--- config.mk ---
export PLATFORM = asap7
export DESIGN_NAME = mac_rr_sched
export DESIGN_NICKNAME = d
export VERILOG_FILES = /design/src/rtl/mac_pkg.sv /design/src/rtl/rr_arb2.sv /design/src/rtl/mac_rr_sched.sv
export SDC_FILE = /design/constraint.sdc
export NUM_CORES = 1
export LEC_CHECK = 0
export BUFFER_PORTS_ARGS = -buffer_cell BUFx4_ASAP7_75t_R
export CAP_MARGIN = 20
export CORE_UTILIZATION = 52
export CORNER = WC
export CTS_BUF_LIST = BUFx16f_ASAP7_75t_R
export DETAILED_ROUTE_END_ITERATION = 8
export PLACE_DENSITY = 0.78
export SLEW_MARGIN = 20
export SYNTH_ARGS = -nofsm -noshare
export SYNTH_HDL_FRONTEND = slang
export SYNTH_SLANG_ARGS = --single-unit
--- constraint.sdc ---
# times in ps, capacitances in fF
create_clock -name clk -period 720 [get_ports clk]
set_clock_uncertainty 20 [all_clocks]
set_input_delay 144 -clock clk [delete_from_list [all_inputs] [get_ports clk]]
set_output_delay 144 -clock clk [all_outputs]
set_load 5 [all_outputs]
--- src/rtl/mac_pkg.sv ---
// rtl/mac_pkg.sv - shared types and defaults for the round-robin MAC scheduler
package mac_pkg;

  typedef enum logic [1:0] {
    ST_IDLE  = 2'd0,
    ST_BUSY  = 2'd1,
    ST_DRAIN = 2'd2,
    ST_OUT   = 2'd3
  } state_t;

  localparam int DW_DEF    = 4;
  localparam int ACC_W_DEF = 12;

  localparam logic [ACC_W_DEF-1:0] SAT_DEF = {ACC_W_DEF{1'b1}};

endpackage

--- src/rtl/rr_arb2.sv ---
// rtl/rr_arb2.sv - combinational two-way round-robin pick
module rr_arb2 (
  input  logic       i_req0,
  input  logic       i_req1,
  input  logic       i_ptr,
  output logic [1:0] o_gnt,
  output logic       o_idx
);

  logic w_idx;

  // On contention the pointer decides; a lone request always wins.
  always_comb begin
    w_idx = 1'b0;
    if (i_req0 && i_req1) begin
      w_idx = i_ptr;
    end else if (i_req1) begin
      w_idx = 1'b1;
    end
  end

  assign o_idx = w_idx;
  assign o_gnt = (i_req0 || i_req1) ? (w_idx ? 2'b10 : 2'b01) : 2'b00;

endmodule

--- src/rtl/mac_rr_sched.sv ---
// rtl/mac_rr_sched.sv - shares one saturating MAC between two job streams
module mac_rr_sched
  import mac_pkg::*;
#(
  parameter int DW    = DW_DEF,
  parameter int ACC_W = ACC_W_DEF
) (
  input  logic             clk,
  input  logic             rst_n,
  input  logic             req0_valid,
  output logic             req0_ready,
  input  logic [DW-1:0]    req0_a,
  input  logic [DW-1:0]    req0_b,
  input  logic             req0_last,
  input  logic             req1_valid,
  output logic             req1_ready,
  input  logic [DW-1:0]    req1_a,
  input  logic [DW-1:0]    req1_b,
  input  logic             req1_last,
  output logic             res_valid,
  input  logic             res_ready,
  output logic [ACC_W-1:0] res_data,
  output logic             res_id,
  output logic             res_ovf
);

  localparam logic [ACC_W-1:0] W_SAT = {ACC_W{1'b1}};

  state_t              r_state;
  state_t              w_next;
  logic                r_gnt;
  logic [1:0]          r_gnt_oh;
  logic                r_ptr;
  logic                r_pv;
  logic                r_ovf;
  logic [2*DW-1:0]     r_pq;
  logic [ACC_W-1:0]    r_acc;

  logic [1:0]          w_arb_oh;
  logic                w_arb_idx;
  logic                w_any;
  logic                w_sel_valid;
  logic                w_sel_last;
  logic [DW-1:0]       w_sel_a;
  logic [DW-1:0]       w_sel_b;
  logic                w_accept;
  logic                w_res_hs;
  logic [2*DW-1:0]     w_prod;
  logic [ACC_W:0]      w_sum;

  rr_arb2 u_arb (
    .i_req0 (req0_valid),
    .i_req1 (req1_valid),
    .i_ptr  (r_ptr),
    .o_gnt  (w_arb_oh),
    .o_idx  (w_arb_idx)
  );

  assign w_any       = req0_valid | req1_valid;
  assign w_sel_valid = r_gnt ? req1_valid : req0_valid;
  assign w_sel_last  = r_gnt ? req1_last  : req0_last;
  assign w_sel_a     = r_gnt ? req1_a     : req0_a;
  assign w_sel_b     = r_gnt ? req1_b     : req0_b;
  assign w_accept    = (r_state == ST_BUSY) & w_sel_valid;
  assign w_res_hs    = (r_state == ST_OUT) & res_ready;

  assign w_prod = {{DW{1'b0}}, w_sel_a} * {{DW{1'b0}}, w_sel_b};
  assign w_sum  = {1'b0, r_acc} + {{(ACC_W + 1 - 2*DW){1'b0}}, r_pq};

  always_ff @(posedge clk or negedge rst_n) begin
    if (!rst_n) begin
      r_state <= ST_IDLE;
    end else begin
      r_state <= w_next;
    end
  end

  always_comb begin
    w_next = r_state;
    case (r_state)
      ST_IDLE:  if (w_any) w_next = ST_BUSY;
      ST_BUSY:  if (w_accept && w_sel_last) w_next = ST_DRAIN;
      ST_DRAIN: w_next = ST_OUT;
      ST_OUT:   if (res_ready) w_next = ST_IDLE;
      default:  w_next = ST_IDLE;
    endcase
  end

  always_comb begin
    req0_ready = (r_state == ST_BUSY) & r_gnt_oh[0];
    req1_ready = (r_state == ST_BUSY) & r_gnt_oh[1];
    res_valid  = (r_state == ST_OUT);
    res_data   = (r_state == ST_OUT) ? r_acc : '0;
    res_id     = (r_state == ST_OUT) & r_gnt;
    res_ovf    = (r_state == ST_OUT) & r_ovf;
  end

  always_ff @(posedge clk or negedge rst_n) begin
    if (!rst_n) begin
      r_gnt    <= 1'b0;
      r_gnt_oh <= 2'b00;
      r_ptr    <= 1'b0;
      r_pv     <= 1'b0;
      r_pq     <= '0;
      r_acc    <= '0;
      r_ovf    <= 1'b0;
    end else begin
      r_pv <= w_accept;
      if (w_accept) begin
        r_pq <= w_prod;
      end
      if (r_state == ST_IDLE && w_any) begin
        r_gnt    <= w_arb_idx;
        r_gnt_oh <= w_arb_oh;
        r_acc    <= '0;
        r_ovf    <= 1'b0;
      end else if (r_pv) begin
        // Clamp instead of wrapping; ovf stays set until the next job starts.
        if (w_sum > {1'b0, W_SAT}) begin
          r_acc <= W_SAT;
          r_ovf <= 1'b1;
        end else begin
          r_acc <= w_sum[ACC_W-1:0];
        end
      end
      if (w_res_hs) begin
        r_ptr <= ~r_gnt;
      end
    end
  end

endmodule

# Yosys cells after proc, flatten, opt, wreduce, memory -nomap -nowiden
# Cells that the tools add are included.
# word_totals
reg_bits	28
latch_bits	0
ramBits	0
romBits	0
in_bits	23
output_inout_bits	17
n_memories	0
# classes
n_addsub	1
n_mul	1
div_mod_pow	0
n_lt_le_gt_ge	1
n_eq_ne	6
n_shift	0
muxes	19
bitwise	8
n_reduce_logical	9
# ops
op	n
$mux W12	4
$add A12 B8 Y13	1
$gt A13 B12 Y1 const B	1
$mux W2	5
$mul A4 B4 Y8	1
$mux W4	2
$pmux W2 S4	1
$mux W1	7
$and A1 B1 Y1	6
$eq A2 B2 Y1 const B	2
$ne A2 B1 Y1 const B	2
$reduce_bool A2 Y1	2
$logic_and A1 B1 Y1	3
$reduce_and A3 Y1	1
$eq A2 B1 Y1 const B	1
$logic_not A2 Y1	1
$ne A2 B2 Y1 const B	1
$reduce_and A2 Y1	1
$logic_or A1 B1 Y1	1
$not A1 Y1	1
$or A1 B1 Y1	1

# Depth between registers and ports, before layout
# Gate-level depths: netlist of the first run.
# logic_depth
depth_word	5
depth_mapped	15
ltp_nobuf	14

# Hierarchy
# From an unflattened synthesis of the first run, not the netlist that was laid out.
# unflattened
cells_unflattened	280
area_unflattened_um2	35.736
# modules_own_cells
mod	n_inst	cells_each	area_each_um2	seq_area_each_um2
mac_rr_sched	1	276	35.386	10.614
rr_arb2	1	4	0.350	0.000

# Worst setup path after synthesis of the first run
# OpenSTA, ideal clock, no wires.
# synth_timing
kind	register to register
start	reg r_pq[0]
end	reg r_acc[1]
setup_time_ps	34.7
arrival_time_ps	661.0
t_required_ps	665.3
path_slack_ps	4.3
stages_incl_launch_ff	16
path_buffers	1
period_less_slack_ps	715.7
path_cell_list	DFFASRHQNx1 > OR2x2 > FAx1 > INVx1 > FAx1 > INVx1 > MAJx2 > OA221x2 > OR2x2 > FAx1 > INVx1 > OR3x1 > INVx1 > AND3x1 > BUFx2 > AO21x1
# synth_between
elab_chain_cells	5
# synth_lines
item	line_no	rtl
from (decl)	mac_rr_sched.sv:36	logic [2*DW-1:0] r_pq;
from (signal assigned)	mac_rr_sched.sv:110	r_pq <= w_prod;
$add A12 B8 Y13 *	mac_rr_sched.sv:68	assign w_sum = {1'b0, r_acc} + {{(ACC_W + 1 - 2*DW){1'b0}}, r_pq};
$gt A13 B12 Y1	mac_rr_sched.sv:119	if (w_sum > {1'b0, W_SAT}) begin
$mux W12 *	mac_rr_sched.sv:119	
$mux W12 *	mac_rr_sched.sv:117	end else if (r_pv) begin
$mux W12 *	mac_rr_sched.sv:112	if (r_state == ST_IDLE && w_any) begin
to (signal assigned)	mac_rr_sched.sv:123	r_acc <= w_sum[ACC_W-1:0];
to (decl)	mac_rr_sched.sv:37	logic [ACC_W-1:0] r_acc;
# Mark *: on every way between the ends. The rest lies on a longest branch, timed or not. The select of a mux whose other input is x is not followed.
# A chain may end at the register's enable or synchronous reset.

# Worst setup path after layout of the first run
# layout_timing
start	reg r_acc[0]
end	reg r_acc[4]
# layout_between
elab_chain_cells	5
# layout_lines
item	line_no
$add A12 B8 Y13 *	mac_rr_sched.sv:68
$gt A13 B12 Y1	mac_rr_sched.sv:119
$mux W12 *	mac_rr_sched.sv:119
$mux W12 *	mac_rr_sched.sv:117
$mux W12 *	mac_rr_sched.sv:112
# Marked as above.

==> results of run 1 <==
state kept, by name, summed over array words and instances, names as in the netlist:
signal and count:
r_acc 12, r_pq 8, r_state 2, r_gnt 1
r_gnt_oh 1, r_ovf 1, r_ptr 1, r_pv 1
cell type report:
type / count / area share
sequential: 27 / 0.2443
inverter: 23 / 0.02471
timing repair buffer: 53 / 0.1229
clock inverter: 1 / 0.001392
tie: 27 / 0.02819
clock buffer: 3 / 0.02297
multi-input combinational: 193 / 0.5151
tap: 58 / 0.04038
worst max-delay path, stage by stage (launching register included):
cell,delay (ps)
DFFASRHQNx1,94
OR2x2,46
FAx1,33
INVx1,28
FAx1,34
INVx1,35
MAJx2,52
OA221x2,52
OR2x2,39
FAx1,38
INVx1,22
OR3x1,48
INVx1,21
AND3x4,46
BUFx6f,30
AO21x1,24
kinds of logic (layout without fill, tap and decap cells):
| kind of cell | count (synthesis) | after routing | share of synthesized area |
|---|---|---|---|
| AOI/OAI and AO/OA | 74 | 74 | 0.2454 |
| buffers and inverters | 33 | 80 | 0.05594 |
| xor gates and xnor gates | 19 | 19 | 0.09063 |
| DFF | 27 | 27 | 0.3044 |
| other | 1 | 27 | 0.001301 |
| and+or+nand+nor | 85 | 85 | 0.2285 |
| adders and majority gates | 15 | 15 | 0.07372 |
routing by layer:
layer  global-route usage  wire, µm  vias up
M7                      0         0        -
M6                      0         0        0
M5                0.01830        20        0
M4                0.02449        56       25
M3                 0.1618       309      136
M2                 0.1693       223     1390
M1                      -         -      975
layout by cell type, fill, tap and decap left out, types with 3 or more instances in the layout:
cell          n
AND2x2       33
AND3x1        8
AND4x1        3
AO21x1       28
AO32x1        7
AOI21x1       8
BUFx16f       3
BUFx2        12
BUFx4        39
DFFASRHQNx1  27
FAx1          7
INVx1        21
INVx2         3
MAJx2         8
NAND2x1      11
NOR2x1       14
OA211x2       5
OA21x2        8
OAI21x1       7
OR2x2         4
OR3x1         6
TIEHIx1      27
XNOR2x2      15
XOR2x2        4
where the power goes:
part	switching [W]	leakage, nW	internal [W]	total (W)
logic	0.000103	396	0.000112	0.000215
registers	0.0000211	61.3	0.0000545	0.0000757
clock network	0.0000122	21.9	0.0000229	0.0000351
worst max-delay path by stage:
| stage | depth (start not counted) | to |
|---|---|---|
| floorplan | 15 | r_acc[1]$_DFFE_PN0P_ |
| global placement | 12 | r_pq[6]$_DFFE_PN0P_ |
| detailed placement | 12 | r_pq[6]$_DFFE_PN0P_ |
| CTS | 15 | r_acc[6]$_DFFE_PN0P_ |
| global route | 11 | r_pq[6]$_DFFE_PN0P_ |
| finish | 15 | r_acc[4]$_DFFE_PN0P_ |
through the flow:
stage / utilization / hold WS, ps
after global routing: 0.6694 / 80.66
after floorplan: - / 73.48
final: 0.6694 / 79.02
after CTS: 0.6605 / 79.41
after global placement: 0.6442 / 79.43
after detailed placement: 0.6442 / 79.44
repair_timing:
item                       CTS  global route
setup endpoints to repair    0            11
resized for setup            0             4
setup buffers                0             4
==> results.sh, run 1 <==
export IMPL_slew_headroom=0.4824
export IMPL_maxCapViolCount=0
export IMPL_diodes=0
export IMPL_root_buffer="BUFx16f"
export IMPL_synth_flop_cell="DFFASRHQNx1"
export IMPL_cellPowerDensity_nw_per_um2=7776
export IMPL_seq_area_frac_synth=0.3044
export IMPL_yosysMostFrequentCell="AND2x2"
export IMPL_finalMaxSlewViolations=0
export IMPL_fillers=346
export IMPL_start_util=0.5373
export IMPL_wirelength_um=610
export IMPL_fin_crit_sh=0.9686
export IMPL_ant_nets=0
export IMPL_cts_tree="built"
export IMPL_p_leak_nw=479.5
export IMPL_grt_max_degree=28
export IMPL_ff2ff_setup_slack_ps=23
export IMPL_hold_path_startpoint="r_pq[1]$_DFFE_PN0P_"
export IMPL_hold_buffers=0
export IMPL_cts_htree_levels=1
export IMPL_ys_types=36
export IMPL_yosysWarnings=1
export IMPL_dp_worst_setup_slack_ps=9.078
export IMPL_min_to="r_pq[1]$_DFFE_PN0P_"
export IMPL_r2r_start="r_acc[0]$_DFFE_PN0P_"
export IMPL_fin_cells=385
export IMPL_clock_sinks=27
export IMPL_num_vias=2526
export IMPL_dpl_cell_area_um2=40.31
export IMPL_synth_top_area_frac=0.3044
export IMPL_grt_pass1_wl_um=1029
export IMPL_avgSynthCellArea_um2=0.1324
export IMPL_portBuffers=39
export IMPL_cp_data_required_time_ps=720
export IMPL_setup_viol=0
export IMPL_yosys_top_cells_area="DFFASRHQNx1 30%, AND2x2 8.6%, AO21x1 7.3%, XNOR2x2 7.2%, FAx1 4.2%"
export IMPL_cp_start_kind="register"
export IMPL_cp_max_fo=6
export IMPL_reg2reg_to="r_acc[4]$_DFFE_PN0P_"
export IMPL_cts_buffer_depth=2
export IMPL_hpwl_um=490.8
export IMPL_yosys_register_bits=27
export IMPL_power_w=0.0003257
export IMPL_clock_fmax_ghz=1.434
export IMPL_multi_input_area_um2=21.58
export IMPL_die_w_um=10.04
export IMPL_stdcell_area_um2=41.89
export IMPL_period_needed_ps=697.4
export IMPL_row_count=29
export IMPL_end_kind="register"
export IMPL_worst_slack_ps=22.57
export IMPL_vdd_drop_max_v=0.002392
export IMPL_synth_area_leader_cell="DFFASRHQNx1"
export IMPL_drive_above_1_share=0.4404
export IMPL_netlist_area_um2=33.62
export IMPL_gp_congestion=0.5729
export IMPL_hold_violations=0
export IMPL_r2r_cells=15
export IMPL_seqCellArea_um2=10.24
export IMPL_crit_path_start="r_acc[0]$_DFFE_PN0P_"
export IMPL_core_um2=62.58
export IMPL_outcome="finished clean"
export IMPL_synthArstFlopShare=1.000
export IMPL_placedCellCount=376
export IMPL_firstDrtPassIters=3
export IMPL_grt_pass1_vias=2402
export IMPL_nets=358
export IMPL_grt_remaining_overflow=0
export IMPL_ys_top_cells_by_count="33 x AND2x2, 28 x AO21x1, 27 x DFFASRHQNx1, 21 x INVx1, 15 x XNOR2x2"
export IMPL_cts_made_buffers=3
export IMPL_grtUsageTotal=0.07727
export IMPL_drt_iter0_markers=64
export IMPL_avgRoutedWirePerCell_um=1.584
export IMPL_crit_type="reg2reg"
export IMPL_dieArea_um2=100.8
export IMPL_clk_pin_slew_ps=17
export IMPL_viasPerCell=6.561
export IMPL_worstMarginPinSlew_ps=165.6
export IMPL_holdCritPathClass="reg2reg"
export IMPL_io_pin_count=40
export IMPL_hold_depth=1
export IMPL_critical_path_arrival_ps=697
export IMPL_rsz0062_at_grt="no"
export IMPL_die_h_um=10.04
export IMPL_finalSetupTns_ps=0
export IMPL_insertion_delay_ps=52
export IMPL_drc_errors=0
export IMPL_syn_to_final_growth_pct=24.59
export IMPL_post_synth_inst_count=254
(Power assumes the default switching activity.)
==> run 2: changes to the inputs <==
--- a/config.mk
+++ b/config.mk
@@ -12,6 +12,7 @@
 export CTS_BUF_LIST = BUFx16f_ASAP7_75t_R
 export DETAILED_ROUTE_END_ITERATION = 8
 export PLACE_DENSITY = 0.78
+export RECOVER_POWER = 100
 export SLEW_MARGIN = 20
 export SYNTH_ARGS = -nofsm -noshare
 export SYNTH_HDL_FRONTEND = slang
==> run 2 against run 1 <==
Effect of this change:
- sequential power about the same
- final cell count unchanged
- critical path depth unchanged
- power about the same
- design area decreased by 0.24%
- combinational power about the same
- worst hold slack about the same
- core utilization decreased by 0.16 points
==> results.sh, run 2 (synthesis gave the netlist of run 1 again) <==
export IMPL_outcome="finished clean"
export IMPL_r2r_start="r_acc[0]$_DFFE_PN0P_"
export IMPL_root_buffer="BUFx16f"
export IMPL_setup_viol=0
export IMPL_maxCapViolCount=0
export IMPL_cts_buffer_depth=2
export IMPL_cts_htree_levels=1
export IMPL_cp_data_required_time_ps=720
export IMPL_worst_hold_slack_ps=79.02
export IMPL_fin_cells=385
export IMPL_grtUsageTotal=0.07727
export IMPL_diodes=0
export IMPL_drive_above_1_share=0.4373
export IMPL_hold_buffers=0
export IMPL_row_count=29
export IMPL_cp_max_fo=5
export IMPL_slew_headroom=0.4247
export IMPL_crit_type="reg2reg"
export IMPL_drt_iter0_markers=66
export IMPL_period_needed_ps=700.3
export IMPL_clock_fmax_ghz=1.428
export IMPL_critical_path_slowest_cell="DFFASRHQNx1"
export IMPL_ff2ff_setup_slack_ps=20
export IMPL_power_w=0.0003257
export IMPL_min_to="r_pq[1]$_DFFE_PN0P_"
export IMPL_die_h_um=10.04
export IMPL_finalMaxSlewViolations=0
export IMPL_grt_pass1_wl_um=1029
export IMPL_insertion_delay_ps=52
export IMPL_syn_to_final_growth_pct=24.29
export IMPL_nets=358
export IMPL_core_um2=62.58
export IMPL_final_common_cell="BUFx4"
export IMPL_finalSetupTns_ps=0
export IMPL_r2r_cells=15
export IMPL_p_int_w=0.0001893
export IMPL_crit_chain="OR2x2 > FAx1 > INVx1 > FAx1 > INVx1 > MAJx2 > OA221x2 > OR2x2 > FAx1 > INVx1 > OR3x1 > INVx1 > AND3x4 > BUFx3 > AO21x1"
export IMPL_regMostFlops="r_acc"
export IMPL_largest_reg_flops=12
export IMPL_num_vias=2521
export IMPL_grt_max_degree=28
export IMPL_clk_pin_slew_ps=17
export IMPL_reg2reg_to="r_acc[7]$_DFFE_PN0P_"
export IMPL_stdcell_area_um2=41.79
export IMPL_cp_start_kind="register"
export IMPL_io_pin_count=40
export IMPL_p_leak_nw=474.8
export IMPL_cts_made_buffers=3
export IMPL_critical_path_arrival_ps=700
export IMPL_avgRoutedWirePerCell_um=1.587
export IMPL_clkPwrFrac=0.108
export IMPL_top_regs="r_acc x12, r_pq x8, r_state x2"
export IMPL_hold_violations=0
export IMPL_slowest_delay_ps=94
export IMPL_hpwl_um=490.8
export IMPL_layout_common_cells="38 x BUFx4, 33 x AND2x2, 28 x AO21x1"
export IMPL_drc_errors=0
export IMPL_worst_path_buf_inv=5
export IMPL_worstMarginPinSlew_ps=184.1
export IMPL_cpMostUsedCell="INVx1"
export IMPL_hold_depth=1
export IMPL_seqPwrFrac=0.232
export IMPL_cellPowerDensity_nw_per_um2=7794
export IMPL_placedCellCount=376
export IMPL_path_delay_family="simple AND/OR/NAND/NOR gates"
export IMPL_start_util=0.5373
export IMPL_swShare=0.4173
export IMPL_portBuffers=39
export IMPL_grt_remaining_overflow=0
export IMPL_holdCritPathClass="reg2reg"
export IMPL_firstDrtPassIters=3
export IMPL_gp_congestion=0.5729
export IMPL_vdd_drop_max_v=0.002393
export IMPL_crit_cells=15
export IMPL_p_switching_w=0.0001359
export IMPL_cts_tree="built"
export IMPL_die_w_um=10.04
export IMPL_clock_sinks=27
export IMPL_grt_pass1_vias=2402
export IMPL_power_share_combinational=0.660
export IMPL_ant_nets=0
export IMPL_end_kind="register"
export IMPL_fin_crit_sh=0.9727
export IMPL_hold_path_startpoint="r_pq[1]$_DFFE_PN0P_"
export IMPL_dieArea_um2=100.8
export IMPL_dpl_cell_area_um2=40.31
export IMPL_viasPerCell=6.548
export IMPL_wirelength_um=611
==> run 2: changes by cell type in the layout (fill, tap and decap cells not counted) <==
| cell | before | now |
|---|---|---|
| BUFx4 | 39 | 38 |
| INVx2 | 3 | 2 |
| BUFx3 | 0 | 1 |
| BUFx2 | 12 | 13 |
| BUFx6f | 2 | 1 |
| INVx1 | 21 | 22 |
==> run 2: timing repair <==
action                     4_1_cts  5_1_grt
setup buffers                    0        4
setup endpoints to repair        0       11
resized for setup                0        4
==> run 2: worst max path at each step <==
stage	endpoint	start	slack (ps)
after floorplan	r_acc[1]$_DFFE_PN0P_	r_pq[0]$_DFFE_PN0P_	4
after global placement	r_pq[6]$_DFFE_PN0P_	req1_a[0]	12
after detailed placement	r_pq[6]$_DFFE_PN0P_	req1_a[0]	9
after CTS	r_acc[6]$_DFFE_PN0P_	r_pq[0]$_DFFE_PN0P_	10
after global routing	r_acc[8]$_DFFE_PN0P_	r_acc[0]$_DFFE_PN0P_	-0.7
final	r_acc[7]$_DFFE_PN0P_	r_acc[0]$_DFFE_PN0P_	20
==> run 2: final cells by class <==
type / instances / area, µm²
clock buffer: 3 / 0.9623
clock inverter: 1 / 0.05832
fill: 348 / 20.79
inverter: 23 / 1.021
multi-input combinational: 193 / 21.58
sequential: 27 / 10.24
tap: 58 / 1.691
tie: 27 / 1.181
timing repair buffer: 53 / 5.059
==> run 2: metrics by stage <==
step                  util  worst slack [ps]
global route        0.6678           -0.6573
global placement    0.6442             12.19
floorplan                -             4.283
finish              0.6678             19.66
detailed placement  0.6442             9.078
CTS                 0.6605             9.702
==> run 2: per-layer routing <==
layer	wire [µm]	share of wire	global-route usage	vias to the layer above
M7	0	0	0	-
M6	0	0	0	0
M5	20	0.033	0.01830	0
M4	55	0.090	0.02449	25
M3	310	0.51	0.1618	132
M2	225	0.37	0.1693	1389
M1	-	-	-	975
==> run 2: worst register-to-register path, stage delays in order, from the launching register on <==
cell         delay (ps)
DFFASRHQNx1          94
OR2x2                46
FAx1                 33
INVx1                28
FAx1                 34
INVx1                35
MAJx2                52
OA221x2              52
OR2x2                39
FAx1                 38
INVx1                23
OR3x1                49
INVx1                22
AND3x4               45
BUFx3                35
AO21x1               26
==> run 2: power groups by stage <==
stage	combinational, W	sequential (W)	clock [W]
after floorplan	0.000187	0.0000722	0
after global placement	0.000211	0.0000761	0
after detailed placement	0.000213	0.0000763	0
after CTS	0.000213	0.0000758	0.0000353
after global routing	0.000225	0.0000775	0.0000362
final	0.000215	0.0000757	0.0000351
